File: config.mk
export PLATFORM = ihp-sg13g2
export DESIGN_NAME = pipeline_run_monitor
export DESIGN_NICKNAME = d
export VERILOG_FILES = /design/src/rtl/pipeline_run_monitor.sv
export SDC_FILE = /design/constraint.sdc
export NUM_CORES = 1
export LEC_CHECK = 0
export BUFFER_PORTS_ARGS = -buffer_cell sg13g2_buf_1
export CORE_UTILIZATION = 59
export CTS_BUF_LIST = sg13g2_buf_2 sg13g2_buf_4 sg13g2_buf_8
export DETAILED_ROUTE_END_ITERATION = 6
export PLACE_DENSITY = 0.83
export SYNTH_ARGS = -nofsm -noshare
export SYNTH_HDL_FRONTEND = slang
export SYNTH_SLANG_ARGS = --single-unit
File: constraint.sdc
create_clock -name clock -period 1.6 [get_ports clock]
set_input_delay 0.24 -clock clock [delete_from_list [all_inputs] [get_ports clock]]
set_output_delay 0.24 -clock clock [all_outputs]
set_load 0.01 [all_outputs]
File: src/rtl/pipeline_run_monitor.sv
// rtl/pipeline_run_monitor.sv - run-completion monitor with drain, watchdog and counters
module pipeline_run_monitor #(
  parameter int NUM_CORES      = 1,
  parameter int DRAIN_CYCLES   = 2,
  parameter int TIMEOUT_CYCLES = 100000,
  parameter int CNT_WIDTH      = 32
) (
  input  logic                 clock,
  input  logic                 reset_n,
  input  logic                 start,
  input  logic                 clear,
  input  logic [NUM_CORES-1:0] program_done,
  input  logic [NUM_CORES-1:0] done_mask,
  input  logic [NUM_CORES-1:0] retire_valid,
  output logic                 terminate,
  output logic                 timed_out,
  output logic                 running,
  output logic [NUM_CORES-1:0] done_flags,
  output logic [CNT_WIDTH-1:0] cycle_count,
  output logic [CNT_WIDTH-1:0] retire_count
);

  localparam int PW = $clog2(NUM_CORES + 1);
  localparam int SW = CNT_WIDTH + PW;
  localparam int DW = (DRAIN_CYCLES > 1) ? $clog2(DRAIN_CYCLES) : 1;
  localparam logic [DW-1:0] DRAIN_LAST = DW'((DRAIN_CYCLES > 0) ? DRAIN_CYCLES - 1 : 0);
  localparam logic [CNT_WIDTH-1:0] TO_LAST = CNT_WIDTH'((TIMEOUT_CYCLES > 0) ? TIMEOUT_CYCLES - 1 : 0);
  localparam logic [CNT_WIDTH-1:0] CNT_MAX = '1;
  localparam bit WDOG_EN   = (TIMEOUT_CYCLES != 0);
  localparam bit NO_DRAIN  = (DRAIN_CYCLES == 0);

  typedef enum logic [2:0] {
    S_IDLE    = 3'd0,
    S_RUN     = 3'd1,
    S_DRAIN   = 3'd2,
    S_DONE    = 3'd3,
    S_TIMEOUT = 3'd4
  } state_t;

  state_t                 r_state;
  logic [NUM_CORES-1:0]   r_prev_done;
  logic [NUM_CORES-1:0]   r_done_flags;
  logic [DW-1:0]          r_drain_cnt;
  logic [CNT_WIDTH-1:0]   r_cycle_count;
  logic [CNT_WIDTH-1:0]   r_retire_count;
  logic                   r_terminate;
  logic                   r_timed_out;
  logic                   r_running;

  logic [NUM_CORES-1:0]   w_rise;
  logic [NUM_CORES-1:0]   w_flags_next;
  logic                   w_all_done;
  logic                   w_timeout_hit;
  logic [PW-1:0]          w_pop;
  logic [SW-1:0]          w_retire_sum;
  logic [CNT_WIDTH-1:0]   w_retire_next;
  logic [CNT_WIDTH-1:0]   w_cycle_next;

  // A done line only counts on a fresh 0->1 transition, so lines already high at start are ignored
  assign w_rise        = program_done & ~r_prev_done;
  assign w_flags_next  = r_done_flags | w_rise;
  assign w_all_done    = &(w_flags_next | done_mask);
  assign w_timeout_hit = WDOG_EN && (r_cycle_count == TO_LAST);
  assign w_cycle_next  = (r_cycle_count == CNT_MAX) ? r_cycle_count : r_cycle_count + 1'b1;

  // Count retirements this edge across all cores, masked ones included
  always_comb begin
    w_pop = '0;
    for (int i = 0; i < NUM_CORES; i++) begin
      w_pop = w_pop + PW'(retire_valid[i]);
    end
  end

  // Saturating add: widen, compare against the counter ceiling, clamp
  always_comb begin
    w_retire_sum  = SW'(r_retire_count) + SW'(w_pop);
    w_retire_next = (w_retire_sum > SW'(CNT_MAX)) ? CNT_MAX : w_retire_sum[CNT_WIDTH-1:0];
  end

  // Run-control FSM with registered status outputs; clear overrides every transition
  always_ff @(posedge clock or negedge reset_n) begin
    if (!reset_n) begin
      r_state        <= S_IDLE;
      r_prev_done    <= '0;
      r_done_flags   <= '0;
      r_drain_cnt    <= '0;
      r_cycle_count  <= '0;
      r_retire_count <= '0;
      r_terminate    <= 1'b0;
      r_timed_out    <= 1'b0;
      r_running      <= 1'b0;
    end else begin
      r_prev_done <= program_done;
      if (clear) begin
        r_state        <= S_IDLE;
        r_done_flags   <= '0;
        r_drain_cnt    <= '0;
        r_cycle_count  <= '0;
        r_retire_count <= '0;
        r_terminate    <= 1'b0;
        r_timed_out    <= 1'b0;
        r_running      <= 1'b0;
      end else begin
        case (r_state)
          S_IDLE: begin
            if (start) begin
              r_state        <= S_RUN;
              r_running      <= 1'b1;
              r_done_flags   <= '0;
              r_cycle_count  <= '0;
              r_retire_count <= '0;
            end
          end
          S_RUN: begin
            r_cycle_count  <= w_cycle_next;
            r_retire_count <= w_retire_next;
            r_done_flags   <= w_flags_next;
            if (w_all_done) begin
              r_drain_cnt <= '0;
              if (NO_DRAIN) begin
                r_state     <= S_DONE;
                r_running   <= 1'b0;
                r_terminate <= 1'b1;
              end else begin
                r_state <= S_DRAIN;
              end
            end else if (w_timeout_hit) begin
              r_state     <= S_TIMEOUT;
              r_running   <= 1'b0;
              r_terminate <= 1'b1;
              r_timed_out <= 1'b1;
            end
          end
          S_DRAIN: begin
            r_cycle_count  <= w_cycle_next;
            r_retire_count <= w_retire_next;
            r_drain_cnt    <= r_drain_cnt + 1'b1;
            if (r_drain_cnt == DRAIN_LAST) begin
              r_state     <= S_DONE;
              r_running   <= 1'b0;
              r_terminate <= 1'b1;
            end
          end
          default: begin
          end
        endcase
      end
    end
  end

  assign terminate    = r_terminate;
  assign timed_out    = r_timed_out;
  assign running      = r_running;
  assign done_flags   = r_done_flags;
  assign cycle_count  = r_cycle_count;
  assign retire_count = r_retire_count;

endmodule

# After elaboration in Yosys (flattened, before gate mapping)
# Index checks and enable logic that the tools add are counted.
# classes
n_addsub	3
n_lt_le_gt_ge	1
n_eq_ne	12
muxes	32
bitwise_logic	4
reduce_logical	16
# ops
operator	n
$mux 32	5
$pmux 32 s2	2
$add 32x1->33	1
$gt 33x32->1 const B	1
$add 32x1->32 const B	1
$eq 32x17->1 const B	1
$eq 32x32->1 const B	1
$ne 3x3->1 const B	6
$mux 1	15
$mux 3	5
$pmux 3 s3	1
$reduce_bool 3->1	3
$reduce_and 4->1	2
$pmux 1 s2	3
$reduce_and 2->1	3
$reduce_and 3->1	2
$reduce_and 5->1	1
$ne 4x4->1 const B	1
$reduce_bool 2->1	2
$reduce_bool 4->1	1
$eq 3x1->1 const B	1
$eq 3x2->1 const B	1
$logic_not 3->1	1
$pmux 1 s3	1
other kinds (6)	7
# totals
ff_bits	73
inputBits	7
out_inout_bits	68
wordCells	77

# Logic depth before layout (Yosys ltp)
# Gate-level depths: netlist (run 1).
# depth
word_depth	7
depth_mapped	9
depth_no_buf	5

# Worst setup path before layout (run 1)
# OpenSTA, ideal clock, no wires.
# synth_path
path_kind	reg-to-reg
start	register r_retire_count[12], in the netlist retire_count[12]
end	register r_retire_count[14], in the netlist retire_count[14]
setup_time_ns	0.127
t_arrival_ns	1.324
required_ns	1.473
setup_slack_ns	0.148
stages_incl_launch_ff	10
n_path_buf	4
synth_period_minus_slack_ns	1.452
path_cell_list	dfrbpq_1 > buf_8 > and4_1 > buf_8 > nand4_1 > nor4_2 > nand3_1 > buf_4 > buf_16 > o21ai_1
# synth_via
elab_chain_len	5
# synth_lines
element	line_no	rtl
start, declared	45	logic [CNT_WIDTH-1:0] r_retire_count;
start signal, assigned	116	r_retire_count <= w_retire_next;
start signal, assigned	136	r_retire_count <= w_retire_next;
$add 32x1->33 (*)	76	w_retire_sum = SW'(r_retire_count) + SW'(w_pop);
$gt 33x32->1	77	w_retire_next = (w_retire_sum > SW'(CNT_MAX)) ? CNT_MAX : w_retire_sum[CNT_WIDTH-1:0];
$mux 32 (*)	77	
$pmux 32 s2 (*)	104	case (r_state)
$mux 32 (*)	94	if (clear) begin
# Mark *: on every way between the ends. The rest lies on a longest branch, timed or not.
# A chain may end at the register's enable or synchronous reset.

# Worst setup path in the final report (run 1)
# layout_path
start	register r_cycle_count[13], in the netlist cycle_count[13]
end	register r_cycle_count[27], in the netlist cycle_count[27]
# layout_via
elab_chain_len	4
elab_cells_between_ends	7
cone_classes	add/sub: 1; eq/ne: 2; mux: 3; reduce/logical: 1
# layout_lines
element	line_no	rtl
start, declared	44	logic [CNT_WIDTH-1:0] r_cycle_count;
start signal, assigned	115	r_cycle_count <= w_cycle_next;
start signal, assigned	135	r_cycle_count <= w_cycle_next;
$add 32x1->32	64	assign w_cycle_next = (r_cycle_count == CNT_MAX) ? r_cycle_count : r_cycle_count + 1'b1;
$mux 32	64	
$pmux 32 s2	104	
$mux 32	94	
# Several ways; a longest one is shown, not always the timed one. The select of a mux whose other input is x is not followed.

==> impl_metrics.ini, run 1 <==
[outcome]
outcome = complete, but fails checks
violations = fanout limit

[yosys]
synth_cells = 568
netlist_area_um2 = 8410
ys_warn_count = 1
synth_seq_cells = 73
synth.avg_cell_area_um2 = 14.8
synth_fp_nets = 575
yosysUniqueCellTypes = 34
ys_seq_area_share_pct = 42.5

[clock_network]
htree_levels = 4
tritoncts = built
clock_latency_ns = 0.34
cts.reportedPaths.clkPinSlew_ns = 0.03
clockBufferDepth = 2
cts_buffers = 17
root_buffer = buf_4
clock-sinks = 73

[timing]
slew_headroom_pct = 79.7
drv_fanout = 1
tightest_slew_ns = 0.508
max_freq_mhz = 681
grt_setup_unrepaired = yes
setup_viol = 0
drv_slew = 0
setup_slack_ns = 0.131
fin_skew_ns = 0.00817
final.period_utilization_pct = 91.8
hold_viol_final = 0
min_period_ns = 1.47

[global_route]
busiest_layer = Metal2
grt.total_usage_pct = 10.9
metal4_usage_pct = 0.153
overflow = 0
use_metal3_pct = 16.5
grt_pass1_vias = 4714
antenna_found_initial = 0
grt_pass1_wl_um = 30400
grtUsagemetal2_pct = 28.6
grt_max_degree = 17

[floorplanning]
rows = 31
initial_core_util_pct = 60.3
die_h_um = 154
taps = 0
ioPinCount = 75
core_um2 = 13900
die_w_um = 154
fp.dieArea_um2 = 23800

[pwr]
powerDensity_nw_per_um2 = 438
power_mw = 4.21
leakagePower_nw = 323
peakVddDrop_mv = 6.28

[worst_setup_path]
cp-start-kind = flop
rr_endpoint = cycle_count[27]
reg2reg_from = cycle_count[13]
required_ns = 1.81
cp.arrival_ns = 1.67
cp_common_cell = nand4_1
cp.buffers_inverters = 2
crit_fanout = 6
ff2ff_path_depth = 7
end_kind = flop
slowest_stage = dfrbpq_1
crit_type = reg2reg
crit_family = simple AND/OR/NAND/NOR gates
r2r_slack_ns = 0.13
path_cells = nand4_1, nor4_2, buf_2, buf_1, and3_1, nand4_1, a22oi_1
slowest_delay_ns = 0.25

[drt]
totalWireLength_um = 18600
drtAntennaViolNets = 0
num_vias = 4942
drc = 0
vias_per_cell = 7.06
wl_per_cell_um = 26.5
drt-initial-drc-count = 462
dr.pass1.iters = 4

[min_path]
hp-start = clear
holdPathEnd = done_flags
hold_path_depth = 2
hold_path_class = in2reg

[place]
numPortBuffers = 74
pre_cts_slack_ns = 0.0772
finalWeightedCongestion = 0.495
dp_hpwl_um = 14200

[job]
maxCapViolCount = 0

[finish]
antenna_cells = 0
nets = 702
area_growth_syn_to_layout_pct = 14.1
num-fill-cells = 677
drive_above_1_share_pct = 6.57
[where the power goes]
group / switching (mW) / internal [mW] / total (mW)
logic: 0.266 / 0.114 / 0.380
registers: 0.0313 / 2.53 / 2.56
clock network: 0.503 / 0.767 / 1.27
[Yosys cell counts]
master    instances  area, µm²
a21o_1            8        102
a21oi_1          51        463
a221oi_1          3       43.5
a22oi_1          11        119
and2_1           15        136
and3_1            8        102
and4_1           13        189
buf_1            30        218
buf_16            1       45.4
buf_2            14        127
buf_4             2       29.0
buf_8             3       70.8
dfrbpq_1         73       3580
inv_1            26        142
mux2_1            7        127
nand2_1          39        283
nand2_2           6       65.3
nand2b_1          9       81.6
nand3_1          59        535
nand3b_1         11        140
nand4_1          36        392
nor2_1           26        189
nor2_2            1       10.9
nor2b_1           6       54.4
nor3_1           13        118
nor3_2            1       16.3
nor4_1           15        163
nor4_2            4       87.1
o21ai_1          56        508
or2_1             2       18.1
or3_1            10        127
or4_1             7        102
xnor2_1           1       14.5
xor2_1            1       14.5
[cells in the final DEF (no fill, tap or decap), drive strengths merged, types with 14 or more instances in the layout]
cell	n
nor3	14
nand4	36
o21ai	56
nor2	27
and2	15
dfrbpq	73
a21oi	51
nand3	59
buf	174
inv	33
nor4	19
nand2	45
[final cells by class]
type                            instances  area (µm²)  area share [%]
Timing Repair Buffer                  158        1240            13.0
Inverter                               26         142            1.48
Multi-Input combinational cell        419        4200            43.8
Clock buffer                           17         392            4.08
Clock inverter                          7        38.1           0.397
Sequential cell                        73        3580            37.3
[sequential cells by signal, summed over array words and instances (netlist names)]
register / flops
r_state: 3
r_drain_cnt: 1
done_flags: 1
cycle_count: 32
running: 1
timed_out: 1
r_prev_done: 1
retire_count: 32
terminate: 1
[how the worst max path moves through the flow]
stage | slack [ns] | startpoint | end | cells past startpoint
finish | 0.13 | cycle_count[13] | cycle_count[27] | 7
global route | -0.01 | retire_count[1] | retire_count[10] | 6
CTS | 0.1 | retire_count[15] | retire_count[10] | 6
detailed placement | 0.08 | retire_valid | retire_count[10] | 7
global placement | 0.15 | retire_valid | retire_count[30] | 7
floorplan | 0.15 | retire_count[12] | retire_count[14] | 9
[cell families after synthesis]
| family | Yosys count | share of synthesized area (%) |
|---|---|---|
| muxes | 7 | 1.51 |
| xor gates and xnor gates | 2 | 0.345 |
| and+or+nand+nor | 281 | 33.4 |
| buffers and inverters | 76 | 7.51 |
| DFF | 73 | 42.5 |
| AOI/OAI and AO/OA | 129 | 14.7 |
[stage by stage]
step	hold WS, ns	std cells	util (%)	area (µm²)	setup TNS [ns]
2_1_floorplan	0.272	568	-	8410	0
3_3_place_gp	0.280	673	65.4	9120	0
3_5_place_dp	0.285	673	65.4	9120	0
4_1_cts	0.0764	698	68.6	9570	0
5_1_grt	0.0738	700	68.8	9590	-0.0137
6_report	0.0795	700	68.8	9590	0
[routing by layer]
layer | vias to the layer above | share of wire [%] | routed length [µm]
Metal4 | 3 | 5.7 | 1060
Metal2 | 2317 | 50 | 9260
Metal1 | 2390 | - | -
Metal5 | - | 0.16 | 29
Metal3 | 232 | 44 | 8220
[what timing repair did]
item	in CTS	in global routing
setup buffers	0	2
hold buffers	1	0
endpoints found under the hold margin	1	0
resized for setup	0	2
endpoints found under the setup margin	0	22
Note: power is estimated with default switching activity, not from simulation.
==> run 2, diff against run 1 <==
==> constraint.sdc (replaced) <==
create_clock -name clock -period 1.6 [get_ports clock]
set_input_delay 0.08 -clock clock [delete_from_list [all_inputs] [get_ports clock]]
set_output_delay 0.08 -clock clock [all_outputs]
set_load 0.01 [all_outputs]
==> impl_metrics.ini, run 2 (synthesized netlist as in run 1, its figures left out) <==
[outcome]
outcome = complete, but fails checks
violations = fanout limit

[global_route]
antenna_found_initial = 0
overflow = 0
grt_pass1_vias = 4715
grt_max_degree = 17
grt.total_usage_pct = 10.9
grt_pass1_wl_um = 30400

[finish]
area_growth_syn_to_layout_pct = 14.4
final_common_cell = buf_1
final_cells = 707
nets = 709
final_cell_mix = buf_1 (149), dfrbpq_1 (73), nand3_1 (59), o21ai_1 (56), a21oi_1 (51)
fin_util_pct = 68.9
drive_above_1_share_pct = 6.22
antenna_cells = 0
final_cell_area_um2 = 9620

[clock_network]
clockBufferDepth = 2
cts_buffers = 17
htree_levels = 4
cts.reportedPaths.clkPinSlew_ns = 0.04
root_buffer = buf_4
clock-sinks = 73
tritoncts = built
clock_latency_ns = 0.33

[timing]
final.period_utilization_pct = 97.2
setup_slack_ns = 0.0443
min_period_ns = 1.56
fin_skew_ns = 0.00583
finalHoldWorstSlack_ns = 0.0571
finalSetupTns_ns = 0
max_freq_mhz = 643
drv_fanout = 1
setup_viol = 0
drv_slew = 0
tightest_slew_ns = 0.483
hold_viol_final = 0
slew_headroom_pct = 80.7

[pwr]
clockPowerShare_pct = 30.1
sw_frac_of_total_pct = 19.0
power_mw = 4.20
powerDensity_nw_per_um2 = 437
p_seq_share_pct = 60.9
peakVddDrop_mv = 9.86
p_sw_mw = 0.798
p_comb_share_pct = 9.0
p_int_mw = 3.41
leakagePower_nw = 319

[floorplanning]
initial_core_util_pct = 60.3
core_um2 = 13900
fp.dieArea_um2 = 23800
rows = 31
die_h_um = 154
ioPinCount = 75
die_w_um = 154
taps = 0

[drt]
dr.pass1.iters = 4
drtAntennaViolNets = 0
vias_per_cell = 6.94
totalWireLength_um = 18900
wl_per_cell_um = 26.7
drc = 0
num_vias = 4906
drt-initial-drc-count = 589

[worst_setup_path]
end_kind = flop
required_ns = 1.82
crit_fanout = 8
crit_type = reg2reg
cp-start-kind = flop
ff2ff_path_depth = 8
cp.arrival_ns = 1.77

[place]
placed_cells = 671
finalWeightedCongestion = 0.500
pre_cts_slack_ns = 0.0610
numPortBuffers = 74
dp_hpwl_um = 14200
dpl_cell_area_um2 = 9050

[min_path]
hold_path_depth = 4
hold_path_class = in2reg

[job]
maxCapViolCount = 0
run 2: cell types whose count changed in the layout (fill, tap and decap cells not counted):
cell | previous run | this run
and4_2 | 1 | 2
buf_1 | 141 | 149
buf_8 | 19 | 16
and4_1 | 12 | 11
dlygate4sd3_1 | 1 | 3
run 2: path summary, 6_finish.rpt:
kind / from / to / slack (ns)
worst min register to register: timed_out / timed_out / 0.29
worst max-delay path: retire_count[14] / retire_count[0] / 0.04
worst min-delay path: done_mask / r_state[0] / 0.06
worst max register to register: retire_count[14] / retire_count[0] / 0.04
max in group asynchronous: reset_n / retire_count[31] / 1.06
min in group asynchronous: reset_n / cycle_count[0] / 0.11
run 2: routing by layer:
metal	up-vias	GRT usage [%]	wire length (µm)
Metal2	2264	28.3	9250
Metal5	-	0	72
Metal1	2403	-	-
Metal3	235	16.4	8360
Metal4	4	0.269	1220
run 2: layout make-up:
type / instances / area (µm²)
flip-flops and latches: 73 / 3580
clock inverters: 7 / 38.1
multi-input cells: 419 / 4200
repair buffers: 165 / 1260
clock buffers: 17 / 392
fillers: 691 / 4330
inverters: 26 / 142
run 2: power by group through the flow:
stage               Sequential, mW  Clock [mW]  Combinational (mW)
floorplan                     2.58           0               0.219
global placement              2.58           0               0.352
detailed placement            2.59           0               0.363
global route                  2.56        1.37               0.415
finish                        2.56        1.27               0.377
CTS                           2.56        1.29               0.371
run 2: critical path, cell delays in order (launching register included):
cell and delay (ns):
dfrbpq_1 0.18, and4_2 0.23, nand4_1 0.21, buf_1 0.15, nor4_2 0.19, nand3_1 0.19, buf_4 0.15, buf_1 0.10
nand2_2 0.03
run 2: what timing repair did:
action	4_1_cts	5_1_grt
setup buffers	0	9
hold buffers	3	0
endpoints found under the hold margin	3	0
setup endpoints to repair	0	33
gates resized for setup	0	3
==> run 3, diff against run 2 <==
- GPL_TIMING_DRIVEN: unset -> 0
==> impl_metrics.ini, run 3 (synthesized netlist as in run 1, its figures left out) <==
[place]
pre_cts_slack_ns = -0.528
numPortBuffers = 73
finalWeightedCongestion = 0.503
dp_hpwl_um = 15600

[timing]
slew_headroom_pct = 80.4
drv_fanout = 1
tightest_slew_ns = 0.492
hold_viol_final = 0
fin_skew_ns = 0.00517
max_freq_mhz = 629
setup_slack_ns = 0.0109
finalHoldWorstSlack_ns = 0.0508
setup_viol = 0
final.period_utilization_pct = 99.3
min_period_ns = 1.59
finalSetupTns_ns = 0
drv_slew = 0

[drt]
wl_per_cell_um = 28.9
num_vias = 5279
wl_metal4_um = 2300
totalWireLength_um = 21300
drt-initial-drc-count = 513
vias_per_cell = 7.16
drc = 0
drtAntennaViolNets = 0
wl_metal3_um = 9290
dr.pass1.iters = 4
routedLengthmetal2_um = 9660

[global_route]
grt_pass1_wl_um = 32400
grt_max_degree = 17
grt.total_usage_pct = 11.8
overflow = 0
antenna_found_initial = 0
grt_pass1_vias = 4783

[worst_setup_path]
rr_endpoint = cycle_count[10]
ff2ff_path_depth = 9
reg2reg_from = cycle_count[11]
r2r_slack_ns = 0.01
end_kind = flop
crit_type = reg2reg
cp.arrival_ns = 1.78
crit_fanout = 8
cp-start-kind = flop
required_ns = 1.79

[clock_network]
clock_latency_ns = 0.33
cts_buffers = 17
root_buffer = buf_4
clock-sinks = 73
htree_levels = 4
cts.reportedPaths.clkPinSlew_ns = 0.03
tritoncts = built
clockBufferDepth = 2

[floorplanning]
die_w_um = 154
ioPinCount = 75
initial_core_util_pct = 60.3
taps = 0
die_h_um = 154
fp.dieArea_um2 = 23800
core_um2 = 13900
rows = 31

[finish]
final_common_cell = buf_1
area_growth_syn_to_layout_pct = 23.0
drive_above_1_share_pct = 13.8
nets = 739
fin_util_pct = 74.1
antenna_cells = 0
final_cell_mix = buf_1 (139), dfrbpq_1 (61), nand3_1 (59), o21ai_1 (56), a21oi_1 (49)

[pwr]
power_mw = 4.35
peakVddDrop_mv = 7.82
leakagePower_nw = 300
powerDensity_nw_per_um2 = 421

[min_path]
holdPathEnd = done_flags
hold_path_class = in2reg
hold_path_depth = 4
hp-start = start

[job]
maxCapViolCount = 0

[outcome]
violations = fanout limit
outcome = complete, but fails checks
-- run 3: cell count changes in the layout (fill, tap and decap cells not counted), sizes merged --
cell	change
dlygate4sd3	-1
buf	+31
-- run 3: critical path, cell delays in order, from the launching register on --
cell	delay, ns
dfrbpq_2	0.20
buf_8	0.08
nand4_1	0.17
nor4_2	0.28
and4_1	0.24
buf_8	0.10
buf_4	0.10
buf_4	0.12
nor2_1	0.05
o21ai_1	0.10
-- run 3: final cells by class --
type	count	area, µm²
Fill cell	599	3610
Timing Repair Buffer	150	1400
Clock buffer	17	392
Sequential cell	73	3600
Buffer	45	537
Multi-Input combinational cell	419	4230
Clock inverter	7	38.1
Inverter	26	142
-- run 3: what timing repair did --
item	CTS	global route
pin swaps	8	15
endpoints found under the setup margin	63	62
hold buffers	2	0
endpoints found under the hold margin	3	0
gates cloned	0	0
resized for setup	45	49
setup buffers	12	26
-- run 3: how the worst max path moves through the flow --
stage	slack [ns]	to	startpoint
final	0.01	cycle_count[10]	cycle_count[11]
after global routing	-0.06	cycle_count[10]	cycle_count[11]
after CTS	0.0003	retire_count[30]	r_state[1]
after detailed placement	-0.53	retire_count[21]	retire_count[15]
after global placement	-0.43	cycle_count[29]	reset_n
after floorplan	0.15	retire_count[14]	retire_count[12]
-- run 3: power breakdown --
| group | total [mW] | internal, mW | switching [mW] |
|---|---|---|---|
| Clock | 1.28 | 0.766 | 0.514 |
| Sequential | 2.56 | 2.53 | 0.0344 |
| Combinational | 0.512 | 0.198 | 0.314 |
-- run 3: per-stage QoR --
stage                     instances  area [µm²]
after CTS                       718        9930
final                           737       10300
after global placement          641        8940
after global routing            737       10300
after detailed placement        680        9220
after floorplan                 568        8410
-- run 3: routing by layer --
metal   share of wire, %  global-route usage [%]  vias up
Metal1                 -                       -     2457
Metal2                45                    29.4     2400
Metal3                44                    18.1      409
Metal4                11                    1.07       13
Metal5              0.31                       0        -
